<file path="config.mk">
export PLATFORM = asap7
export DESIGN_NAME = ppe_stream
export DESIGN_NICKNAME = d
export VERILOG_FILES = /design/src/rtl/ppe_pkg.sv /design/src/rtl/ppe_weight_rf.sv /design/src/rtl/ppe_stream.sv
export SDC_FILE = /design/constraint.sdc
export NUM_CORES = 1
export LEC_CHECK = 0
export ABC_CLOCK_PERIOD_IN_PS = 350
export BUFFER_PORTS_ARGS = -buffer_cell BUFx4_ASAP7_75t_R
export CORE_UTILIZATION = 60
export CORNER = BC
export CTS_CLUSTER_DIAMETER = 50
export DETAILED_ROUTE_END_ITERATION = 10
export PLACE_DENSITY = 0.82
export SLEW_MARGIN = 20
export SYNTH_ARGS = -nofsm -noshare
export SYNTH_HDL_FRONTEND = slang
export SYNTH_SLANG_ARGS = --single-unit
</file>
<file path="constraint.sdc">
# times in ps, capacitances in fF
create_clock -name clk -period 350 [get_ports clk]
set_input_delay 70 -clock clk [delete_from_list [all_inputs] [get_ports clk]]
set_output_delay 70 -clock clk [all_outputs]
set_load 1 [all_outputs]
</file>
<file path="src/rtl/ppe_pkg.sv">
// rtl/ppe_pkg.sv - shared constants and types for the spiking PE stream block
// Purpose: opcode values, packet field positions and the PE state enum used
//          by ppe_stream and ppe_weight_rf.
// Ports:   none (package).
package ppe_pkg;

  // Packet opcodes
  localparam logic [3:0] OP_WEIGHT   = 4'd0;
  localparam logic [3:0] OP_INPUT    = 4'd1;
  localparam logic [3:0] OP_PSUM     = 4'd2;
  localparam logic [3:0] OP_TIMESTEP = 4'd15;

  // 33-bit packet layout: {addr, opcode, payload}
  localparam int PKT_W    = 33;
  localparam int ADDR_MSB = 32;
  localparam int ADDR_LSB = 29;
  localparam int OP_MSB   = 28;
  localparam int OP_LSB   = 25;
  localparam int PAY_MSB  = 24;
  localparam int PAY_LSB  = 0;

  // Result payload layout: {ts[3:0], col[4:0], psum[15:0]}
  localparam int OUT_TS_LSB  = 21;
  localparam int OUT_COL_LSB = 16;

  // Weight bytes carried by one WEIGHT packet
  localparam int WR_BYTES = 3;

  typedef enum logic [1:0] {
    IDLE = 2'd0,
    MAC  = 2'd1,
    EMIT = 2'd2
  } state_e;

endpackage

</file>
<file path="src/rtl/ppe_weight_rf.sv">
// rtl/ppe_weight_rf.sv - FILTER_W x 8-bit weight register file with auto-incrementing write pointer
// Purpose: holds the filter row; each write stores three bytes at wptr..wptr+2
//          (indices past the filter are dropped) and advances wptr by three,
//          returning it to 0 once it passes the end of the filter.
// Ports:   clk, reset (sync, active-high)
//          wr_en, wr_bytes[23:0]  - three-byte write, byte 0 goes to w[wptr]
//          rd_idx[4:0], rd_data   - combinational read, 0 for out-of-range index
module ppe_weight_rf
  import ppe_pkg::*;
#(
  parameter int FILTER_W = 5
) (
  input  logic        clk,
  input  logic        reset,
  input  logic        wr_en,
  input  logic [23:0] wr_bytes,
  input  logic [4:0]  rd_idx,
  output logic [7:0]  rd_data
);

  localparam int PTR_W = 6;

  logic [7:0]       w_q [FILTER_W];
  logic [7:0]       w_d [FILTER_W];
  logic [PTR_W-1:0] wptr_q, wptr_d;
  logic [PTR_W-1:0] wptr_inc;

  assign wptr_inc = wptr_q + PTR_W'(WR_BYTES);

  always_comb begin
    logic [PTR_W-1:0] off;
    w_d    = w_q;
    wptr_d = wptr_q;
    off    = '0;
    if (wr_en) begin
      for (int j = 0; j < FILTER_W; j++) begin
        off = PTR_W'(j) - wptr_q;
        if (PTR_W'(j) >= wptr_q && off < PTR_W'(WR_BYTES)) begin
          w_d[j] = wr_bytes[{off[1:0], 3'b000} +: 8];
        end
      end
      wptr_d = (wptr_inc >= PTR_W'(FILTER_W)) ? '0 : wptr_inc;
    end
  end

  always_ff @(posedge clk) begin
    if (reset) begin
      for (int j = 0; j < FILTER_W; j++) w_q[j] <= '0;
      wptr_q <= '0;
    end else begin
      w_q    <= w_d;
      wptr_q <= wptr_d;
    end
  end

  always_comb begin
    rd_data = '0;
    for (int j = 0; j < FILTER_W; j++) begin
      if (rd_idx == 5'(j)) rd_data = w_q[j];
    end
  end

endmodule

</file>
<file path="src/rtl/ppe_stream.sv">
// rtl/ppe_stream.sv - packet-driven spiking 1-D convolution processing element
// Purpose: accepts WEIGHT/INPUT/TIMESTEP packets addressed to MY_ADDR, runs a
//          serial MAC over each output column of the spike row and emits one
//          partial-sum packet per column to DEST_ADDR.
// Ports:   clk, reset (sync, active-high)
//          in_valid/in_ready/in_data[32:0]    - command packet input
//          out_valid/out_ready/out_data[32:0] - partial-sum packet output
//          err_opcode                         - sticky unknown-opcode flag
module ppe_stream
  import ppe_pkg::*;
#(
  parameter int         FILTER_W  = 5,
  parameter int         IFMAP_W   = 25,
  parameter int         PSUM_W    = 13,
  parameter logic [3:0] MY_ADDR   = 4'd5,
  parameter logic [3:0] DEST_ADDR = 4'd9
) (
  input  logic              clk,
  input  logic              reset,
  input  logic              in_valid,
  output logic              in_ready,
  input  logic [PKT_W-1:0]  in_data,
  output logic              out_valid,
  input  logic              out_ready,
  output logic [PKT_W-1:0]  out_data,
  output logic              err_opcode
);

  localparam int OUT_W = IFMAP_W - FILTER_W + 1;

  state_e              state_q, state_d;
  logic [IFMAP_W-1:0]  spikes_q, spikes_d;
  logic [4:0]          col_q, col_d;
  logic [4:0]          k_q, k_d;
  logic [PSUM_W-1:0]   acc_q, acc_d;
  logic [7:0]          term_q, term_d;
  logic [3:0]          ts_q, ts_d;
  logic                err_q, err_d;

  logic [3:0]          pkt_addr, pkt_op;
  logic [PAY_MSB:0]    pkt_pay;
  logic                pkt_mine;
  logic                out_fire;
  logic                last_tap;
  logic                last_col;
  logic [7:0]          w_k;
  logic [5:0]          tap;
  logic [IFMAP_W-1:0]  spikes_sh;

  assign pkt_addr = in_data[ADDR_MSB:ADDR_LSB];
  assign pkt_op   = in_data[OP_MSB:OP_LSB];
  assign pkt_pay  = in_data[PAY_MSB:PAY_LSB];
  assign pkt_mine = in_valid && in_ready && (pkt_addr == MY_ADDR);
  assign out_fire = out_valid && out_ready;
  assign last_tap = (k_q == 5'(FILTER_W));
  assign last_col = (col_q == 5'(OUT_W - 1));

  // Taps past the end of the row shift in zeros, so no bounds check is needed.
  assign tap       = {1'b0, col_q} + {1'b0, k_q};
  assign spikes_sh = spikes_q >> tap;

  ppe_weight_rf #(.FILTER_W(FILTER_W)) u_weight_rf (
    .clk      (clk),
    .reset    (reset),
    .wr_en    (pkt_mine && (pkt_op == OP_WEIGHT)),
    .wr_bytes (pkt_pay[23:0]),
    .rd_idx   (k_q),
    .rd_data  (w_k)
  );

  always_ff @(posedge clk) begin
    if (reset) begin
      state_q  <= IDLE;
      spikes_q <= '0;
      col_q    <= '0;
      k_q      <= '0;
      acc_q    <= '0;
      term_q   <= '0;
      ts_q     <= '0;
      err_q    <= 1'b0;
    end else begin
      state_q  <= state_d;
      spikes_q <= spikes_d;
      col_q    <= col_d;
      k_q      <= k_d;
      acc_q    <= acc_d;
      term_q   <= term_d;
      ts_q     <= ts_d;
      err_q    <= err_d;
    end
  end

  // Next state. MAC runs FILTER_W+1 cycles: the selected weight is registered
  // in term_q and added one cycle later, so k==FILTER_W is the drain step.
  always_comb begin
    state_d = state_q;
    case (state_q)
      IDLE:    if (pkt_mine && (pkt_op == OP_INPUT)) state_d = MAC;
      MAC:     if (last_tap) state_d = EMIT;
      EMIT:    if (out_fire) state_d = last_col ? IDLE : MAC;
      default: state_d = IDLE;
    endcase
  end

  // Datapath registers
  always_comb begin
    spikes_d = spikes_q;
    col_d    = col_q;
    k_d      = k_q;
    acc_d    = acc_q;
    term_d   = term_q;
    ts_d     = ts_q;
    err_d    = err_q;
    case (state_q)
      IDLE: begin
        if (pkt_mine) begin
          case (pkt_op)
            OP_WEIGHT: ;
            OP_INPUT: begin
              spikes_d = pkt_pay[IFMAP_W-1:0];
              col_d    = '0;
              k_d      = '0;
              acc_d    = '0;
              term_d   = '0;
            end
            OP_TIMESTEP: ts_d = ts_q + 4'd1;
            default:     err_d = 1'b1;
          endcase
        end
      end
      MAC: begin
        acc_d  = acc_q + PSUM_W'(term_q);
        term_d = (!last_tap && spikes_sh[0]) ? w_k : 8'd0;
        k_d    = k_q + 5'd1;
      end
      EMIT: begin
        if (out_fire && !last_col) begin
          col_d  = col_q + 5'd1;
          k_d    = '0;
          acc_d  = '0;
          term_d = '0;
        end
      end
      default: ;
    endcase
  end

  // Outputs: everything in out_data is frozen while in EMIT, so it holds
  // steady under backpressure without a separate output register.
  always_comb begin
    in_ready   = (state_q == IDLE);
    out_valid  = (state_q == EMIT);
    err_opcode = err_q;
    out_data   = '0;
    if (state_q == EMIT) begin
      out_data = {DEST_ADDR, OP_PSUM, ts_q, col_q, 16'(acc_q)};
    end
  end

endmodule

</file>
==> results of run 1 <==
-- area by class of cell --
| cell class | count | area, um^2 | area share (%) |
|---|---|---|---|
| Multi-Input combinational cell | 540 | 55.0 | 54.7 |
| Tie cell | 8 | 0.350 | 0.348 |
| Tap cell | 90 | 2.62 | 2.61 |
| Inverter | 47 | 2.07 | 2.06 |
| Clock buffer | 13 | 1.46 | 1.45 |
| Sequential cell | 106 | 30.9 | 30.7 |
| Timing Repair Buffer | 79 | 7.90 | 7.86 |
| Clock inverter | 2 | 0.233 | 0.232 |
-- cells by family after synthesis --
family | synth area share (%)
buffers and inverters | 7.99
XOR/XNOR | 2.25
adder cells (fa/ha/maj) | 1.44
flip-flops | 33.1
AND/OR/NAND/NOR | 27.0
other | 0.0468
AO/OA/AOI/OAI | 28.2
-- worst register-to-register path: stages (launching register included) --
cell and delay [ps]:
DFFHQNx1 41, OR2x2 20, FAx1 78, INVx1 33, OA211x2 40, OR4x1 26
OA211x2 36, AND4x1 19, AO21x2 17
-- power groups by stage --
stage | Combinational (uW) | Clock, uW | Sequential (uW)
after detailed placement | 102 | 0 | 478
after global placement | 101 | 0 | 478
after global routing | 107 | 275 | 459
after floorplan | 81.1 | 0 | 476
after CTS | 103 | 262 | 459
final | 103 | 260 | 459
-- layer usage --
| metal | track usage [%] | vias up | routed length, um |
|---|---|---|---|
| M1 | - | 2691 | - |
| M2 | 25.4 | 3712 | 713 |
| M3 | 23.0 | 455 | 950 |
| M4 | 2.62 | 54 | 183 |
| M5 | 2.93 | 0 | 54 |
| M6 | 0 | 0 | 0 |
| M7 | 0 | - | 0 |
-- Yosys cell counts, types with 2 or more instances --
library cell,instances
BUFx2,60
NAND2x1,80
OR3x1,20
BUFx3,7
BUFx6f,2
OAI21x1,9
XOR2x2,4
DFFHQNx1,106
OA211x2,79
AND2x4,2
XNOR2x2,8
NOR2x1,36
MAJx2,4
FAx1,4
OA21x2,24
AND2x2,53
INVx1,46
OR4x1,5
AO21x2,8
OR2x2,11
OAI22x1,16
NAND2x2,3
AND3x2,2
AOI21x1,18
AO221x1,9
AO21x1,72
NAND3x1,2
AND4x1,13
AND3x1,50
-- through the flow --
stage | power [uW] | util [%] | instances
2_1_floorplan | 557 | - | 771
3_3_place_gp | 579 | 65.5 | 870
3_5_place_dp | 580 | 65.5 | 870
4_1_cts | 824 | 66.7 | 885
5_1_grt | 841 | 66.7 | 885
6_report | 822 | 66.7 | 885
-- worst min-delay path by stage --
stage	to	slack, ps	depth (start not counted)
final	err_opcode	37	1
after global routing	acc_q[5]	36	2
after CTS	err_opcode	37	1
after detailed placement	err_opcode	36	1
after global placement	err_opcode	36	1
after floorplan	err_opcode	35	1
-- registers in the layout, indices dropped and copies added (netlist names) --
name and flops:
col_q 5, u_weight_rf.wptr_q 3, acc_q 13, k_q 5, state_q 2, ts_q 4, term_q 8, err_opcode 1
spikes_q 25, u_weight_rf.w_q 40
==> results.toml, run 1 <==
[yosys]
ys_seq_elements = 106
synth-main-ff-cell = "DFFHQNx1"
post_synth_num_cell_types = 40
synth_top_area_share_pct = 33.1
post-synth-top-area-cell = "DFFHQNx1"
async_reset_ff_share_pct = 0
ys_warn_count = 1
syn_area_um2 = 93.5
yosysSeqAreaShare_pct = 33.1
syn_inst = 764
synth_area_leaders = "DFFHQNx1 33%, OA211x2 9.9%, NAND2x1 7.5%, AO21x1 6.7%, AND2x2 5.0%"
syn_area_per_cell_um2 = 0.122

[layout]
nets = 832
final.fill_count = 845
drive_gt1_share_pct = 37.1
final_cell_mix = "106 x DFFHQNx1, 80 x NAND2x1, 79 x OA211x2"
layout_commonest_cell = "DFFHQNx1"
area_growth_pct = 7.63
fin_area_um2 = 101
diodes = 0

[route]
antenna_left = 0
avgRoutedWirePerCell_um = 2.15
vias = 6912
wl_um = 1900
drc = 0
drt_iter0_drc = 184
first_pass_iters = 4
via_per_inst = 7.81

[critical_path]
cp_max_fo = 17
r2r_slack_ps = 42
crit_slowest_cell = "DFFHQNx1"
slowest_delay_ps = 76
crit_path_end_kind = "output port"
worstReg2RegStart = "col_q[0]"
path_buf_inv = 2
critical_path.cell_chain = "NAND2x1 -> BUFx3 -> NOR2x1 -> BUFx4"
cp_num_cells = 4
worst_r2r_endpoint = "term_q[4]"
arrival_ps = 244
startpoint_type = "flip-flop"
worstRegToRegCells = 8
crit_required_ps = 280
worstSetupPathType = "reg -> out"
crit_path_end = "out_data[3]"
cp_top_family = "flip-flops"
timing.critical_path.from = "state_q[0]"

[cts]
postCtsHoldBufs = 0
cts_resized = 0
clkSlewWorstSetupHoldPaths_ps = 23
numClockSinks = 106
cts_setup_buffers = 0
cts_root_buf = "BUFx4"
cts.htree.levels = 3
cts_tree = "built"
cts_buffer_depth = 2
clock_latency_ps = 51
numCtsBuffers = 9

[worst_hold_path]
min_path_type = "reg -> reg"
hp-start = "err_opcode"

[sta]
setup_viol = 0
timing.hold.ws_ps = 36.7
final.setup.tns_ps = 0
slew_headroom_pct = 66.0
tightest_slew_ps = 109
slew_violations = 0
setup_slack_ps = 36.3
min_period_ps = 314
rsz0062_at_grt = "no"
max_freq_mhz = 3190
period_share_pct = 89.6
hold_viol = 0
fin_skew_ps = 3.96

[power]
p_switching_uw = 215
clkPwrFrac_pct = 31.7
p_comb_share_pct = 12.6
p_int_uw = 607
p_sw_share_pct = 26.2
ir_drop_mv = 3.29
p_per_area_nw_per_um2 = 8180
leakagePower_uw = 0.0688
seqPwrFrac_pct = 55.8

[die]
pin_count = 73
die_area_um2 = 210
die_h_um = 14.5
core_um2 = 151
die_w_um = 14.5
start_util_pct = 61.9
rows = 45

[global_routing]
grt_start_max_net_pins = 59
first_global_vias = 6330
grt_pass1_wl_um = 3050
grt_overflow = 0
grt_usage_pct = 11.1

[placement]
gp_congestion = 0.584
pre_cts_ws_ps = 43.2
dp_hpwl_um = 1460
io_buffers = 64
place_area_um2 = 98.9

[outcome]
status = "complete, no violations"

[run]
max_cap_violations = 0
(Power assumes the default switching activity.)
==> run 2: changes to the inputs <==
--- a/config.mk
+++ b/config.mk
@@ -9,9 +9,10 @@
 export BUFFER_PORTS_ARGS = -buffer_cell BUFx4_ASAP7_75t_R
 export CORE_UTILIZATION = 60
 export CORNER = BC
-export CTS_CLUSTER_DIAMETER = 50
+export CTS_CLUSTER_DIAMETER = 8
 export DETAILED_ROUTE_END_ITERATION = 10
-export PLACE_DENSITY = 0.82
+export PLACE_DENSITY_LB_ADDON = 0.25
+export RECOVER_POWER = 25
 export SLEW_MARGIN = 20
 export SYNTH_ARGS = -nofsm -noshare
 export SYNTH_HDL_FRONTEND = slang
==> results.toml, run 2 (same netlist as run 1, synthesis figures left out) <==
[outcome]
status = "complete, no violations"

[die]
die_h_um = 14.5
pin_count = 73
die_w_um = 14.5
start_util_pct = 61.9
core_um2 = 151
die_area_um2 = 210
rows = 45

[power]
ir_drop_mv = 3.01
p_int_uw = 604
seqPwrFrac_pct = 55.0
p_comb_share_pct = 12.5
clkPwrFrac_pct = 32.5
p_switching_uw = 228
p_per_area_nw_per_um2 = 8280
p_sw_share_pct = 27.4
leakagePower_uw = 0.0681

[worst_hold_path]
hold_depth = 1
min_path_type = "reg -> reg"

[sta]
min_period_ps = 307
hold_viol = 0
slew_violations = 0
timing.hold.ws_ps = 37.3
fin_skew_ps = 3.72
max_freq_mhz = 3260
period_share_pct = 87.7
final.setup.tns_ps = 0
tightest_slew_ps = 175
setup_viol = 0
slew_headroom_pct = 45.4
rsz0062_at_grt = "no"

[layout]
final.fill_count = 818
nets = 831
largest_register_ffs = 40
seq_area_um2 = 30.9
top_register = "u_weight_rf.w_q"
multiInputGateArea_um2 = 54.7
final_cell_mix = "106 x DFFHQNx1, 83 x NAND2x1, 79 x OA211x2"
diodes = 0
area_growth_pct = 7.50
top_regs = "u_weight_rf.w_q x40, spikes_q x25, acc_q x13"
drive_gt1_share_pct = 36.5
layout_commonest_cell = "DFFHQNx1"

[critical_path]
crit_path_end_kind = "flip-flop"
arrival_ps = 359
startpoint_type = "flip-flop"
cp_max_fo = 8
crit_path_end = "term_q[4]"
worstRegToRegCells = 8
worstSetupPathType = "reg -> reg"
crit_required_ps = 402
timing.critical_path.from = "col_q[0]"
r2r_slack_ps = 43
worstReg2RegStart = "col_q[0]"
worst_r2r_endpoint = "term_q[4]"

[global_routing]
first_global_vias = 6386
grt_usage_pct = 11.3
grt_start_max_net_pins = 54
grt_overflow = 0
grt_pass1_wl_um = 3070

[placement]
gp_congestion = 0.570
dp_hpwl_um = 1470
io_buffers = 64

[cts]
numClockSinks = 106
postCtsHoldBufs = 0
clkSlewWorstSetupHoldPaths_ps = 23
cts_tree = "built"
numCtsBuffers = 9
cts.htree.levels = 3
cts_resized = 0
clock_latency_ps = 52
cts_root_buf = "BUFx4"
cts_setup_buffers = 0
cts_buffer_depth = 2

[route]
via_per_inst = 7.84
drc = 0
wl_um = 1920
avgRoutedWirePerCell_um = 2.17
vias = 6939
antenna_left = 0
first_pass_iters = 6
drt_iter0_drc = 175

[run]
max_cap_violations = 0
-- run 2: changes by cell type in the layout (fill, tap and decap cells not counted), moves of 2 or more --
cell / delta
NAND2x1: +3
NAND2x2: -3
AND2x4: -2
AND2x2: +2
INVx5: +3
BUFx3: -3
-- run 2: worst min path at each step --
stage          startpoint         end  slack, ps
3_5_place_dp   err_opcode  err_opcode         37
5_1_grt             reset    acc_q[8]         35
3_3_place_gp   err_opcode  err_opcode         36
6_report       err_opcode  err_opcode         37
4_1_cts             reset    acc_q[8]         36
2_1_floorplan  err_opcode  err_opcode         35
-- run 2: area by class of cell --
class / count / share of cell area (%)
clock inverter: 5 / 0.740
tap: 90 / 2.61
multi-input combinational: 540 / 54.5
sequential: 106 / 30.8
clock buffer: 11 / 1.26
tie: 8 / 0.348
timing repair buffer: 78 / 7.75
inverter: 47 / 2.05
-- run 2: worst max-delay path, cell delays in order, from the launching register on --
cell	delay [ps]
DFFHQNx1	41
OR2x2	21
FAx1	76
INVx1	32
OA211x2	39
OR4x1	25
OA211x2	36
AND4x1	17
AO21x2	16
-- run 2: stage by stage --
step / utilization (%) / area, um^2 / power [uW] / std cells / setup slack, ps
after floorplan: - / 93.8 / 557 / 771 / 22.8
after global placement: 65.5 / 98.8 / 580 / 869 / 55.6
after detailed placement: 65.5 / 98.8 / 581 / 869 / 45.3
after CTS: 66.8 / 101 / 833 / 885 / 48.0
after global routing: 66.6 / 100 / 848 / 885 / 34.5
final: 66.6 / 100 / 832 / 885 / 43.0
-- run 2: per-layer routing --
metal / share of wire, % / wire [um] / global-route usage [%]
M3: 52 / 991 / 24.1
M4: 9.0 / 173 / 2.55
M6: 0 / 0 / 0
M5: 2.5 / 48 / 2.99
M7: 0 / 0 / 0
M2: 37 / 707 / 24.8
-- run 2: power by group through the flow --
| stage | combinational [uW] | sequential, uW | clock [uW] |
|---|---|---|---|
| floorplan | 81.1 | 476 | 0 |
| global placement | 103 | 477 | 0 |
| detailed placement | 104 | 477 | 0 |
| CTS | 104 | 458 | 271 |
| global route | 108 | 458 | 282 |
| finish | 104 | 458 | 270 |
==> run 3: changes to the inputs <==
--- a/config.mk
+++ b/config.mk
@@ -7,8 +7,9 @@
 export LEC_CHECK = 0
 export ABC_CLOCK_PERIOD_IN_PS = 350
 export BUFFER_PORTS_ARGS = -buffer_cell BUFx4_ASAP7_75t_R
-export CORE_UTILIZATION = 60
+export CORE_UTILIZATION = 61
 export CORNER = BC
+export CTS_BUF_LIST = BUFx8_ASAP7_75t_R
 export CTS_CLUSTER_DIAMETER = 8
 export DETAILED_ROUTE_END_ITERATION = 10
 export PLACE_DENSITY_LB_ADDON = 0.25
==> results.toml, run 3 (same netlist as run 1, synthesis figures left out) <==
[outcome]
status = "complete, no violations"

[critical_path]
arrival_ps = 359
startpoint_type = "flip-flop"
crit_path_end_kind = "flip-flop"
crit_required_ps = 391
worstSetupPathType = "reg -> reg"
cp_max_fo = 8

[sta]
slew_headroom_pct = 43.3
slew_violations = 0
min_period_ps = 318
timing.hold.ws_ps = 38.1
rsz0062_at_grt = "no"
setup_viol = 0
final.setup.tns_ps = 0
tightest_slew_ps = 182
hold_viol = 0
fin_skew_ps = 3.99
max_freq_mhz = 3150
setup_slack_ps = 32.3
period_share_pct = 90.8

[cts]
clock_latency_ps = 45
cts_buffer_depth = 2
postCtsHoldBufs = 0
cts_tree = "built"
cts_setup_buffers = 0
numCtsBuffers = 9
clkSlewWorstSetupHoldPaths_ps = 15
numClockSinks = 106
cts.htree.levels = 3
cts_root_buf = "BUFx8"
cts_resized = 0

[die]
start_util_pct = 62.5
die_w_um = 14.4
core_um2 = 150
rows = 45
die_h_um = 14.4
die_area_um2 = 207
pin_count = 73

[placement]
pre_cts_ws_ps = 33.3
dp_hpwl_um = 1430
io_buffers = 64
gp_congestion = 0.558

[power]
p_per_area_nw_per_um2 = 8660
design_power_total_uw = 871
leakagePower_uw = 0.0681
ir_drop_mv = 4.45

[route]
via_per_inst = 7.83
first_pass_iters = 4
drt_iter0_drc = 219
m4_length_um = 156
antenna_left = 0
drc = 0
vias = 6907
m3_length_um = 982
wl_um = 1890
wl_m2_um = 695
avgRoutedWirePerCell_um = 2.14

[layout]
area_growth_pct = 7.68
top_register = "u_weight_rf.w_q"
finish.utilization_pct = 67.3
layout_commonest_cell = "DFFHQNx1"
top_regs = "u_weight_rf.w_q x40, spikes_q x25, acc_q x13"
drive_gt1_share_pct = 36.4
nets = 829
final.fill_count = 800
largest_register_ffs = 40
diodes = 0
final_cell_mix = "106 x DFFHQNx1, 83 x NAND2x1, 79 x OA211x2"

[run]
max_cap_violations = 0

[global_routing]
grt_overflow = 0
grt_usage_pct = 11.2
grt_start_max_net_pins = 65
first_global_vias = 6269
grt_pass1_wl_um = 3030

[worst_hold_path]
min_path_type = "reg -> reg"
-- run 3: cell types whose count changed in the layout (fill, tap and decap cells not counted), sizes merged --
cell  previous run  this run
BUF             89        85
INV             51        52
-- run 3: worst paths after layout --
check	start	endpoint	slack [ps]	cells past startpoint
max reg2reg	col_q[1]	term_q[4]	32	7
min reg2reg	err_opcode	err_opcode	38	1
min	err_opcode	err_opcode	38	1
max	col_q[1]	term_q[4]	32	7
-- run 3: layout make-up --
cell class | instances | area [um^2] | share of cell area (%)
Timing Repair Buffer | 76 | 7.54 | 7.49
Multi-Input combinational cell | 540 | 54.7 | 54.4
Sequential cell | 106 | 30.9 | 30.7
Inverter | 47 | 2.07 | 2.06
Tap cell | 90 | 2.62 | 2.61
Clock buffer | 9 | 1.57 | 1.56
Clock inverter | 6 | 0.831 | 0.826
Tie cell | 8 | 0.350 | 0.348
-- run 3: critical path, cell delays in order, from the launching register on --
cell and delay (ps):
DFFHQNx1 60, FAx1 86, INVx1 33, OA211x2 39, OR4x1 26, OA211x2 36, AND4x1 17, AO21x2 17
-- run 3: per-layer routing --
layer / track usage (%) / vias to the layer above / share of wire (%)
M6: 0 / 0 / 0
M3: 23.7 / 422 / 52
M7: 0 / - / 0
M2: 24.5 / 3746 / 37
M5: 2.70 / 0 / 2.8
M4: 3.39 / 54 / 8.3
M1: - / 2685 / -
-- run 3: power by group --
group	internal, uW	switching [uW]
sequential	458	1.15
clock	131	176
combinational	47.3	57.7
-- run 3: metrics by stage --
step | cells | cell area [um^2]
2_1_floorplan | 771 | 93.8
4_1_cts | 882 | 101
3_5_place_dp | 867 | 98.6
6_report | 882 | 101
5_1_grt | 882 | 101
3_3_place_gp | 867 | 98.6
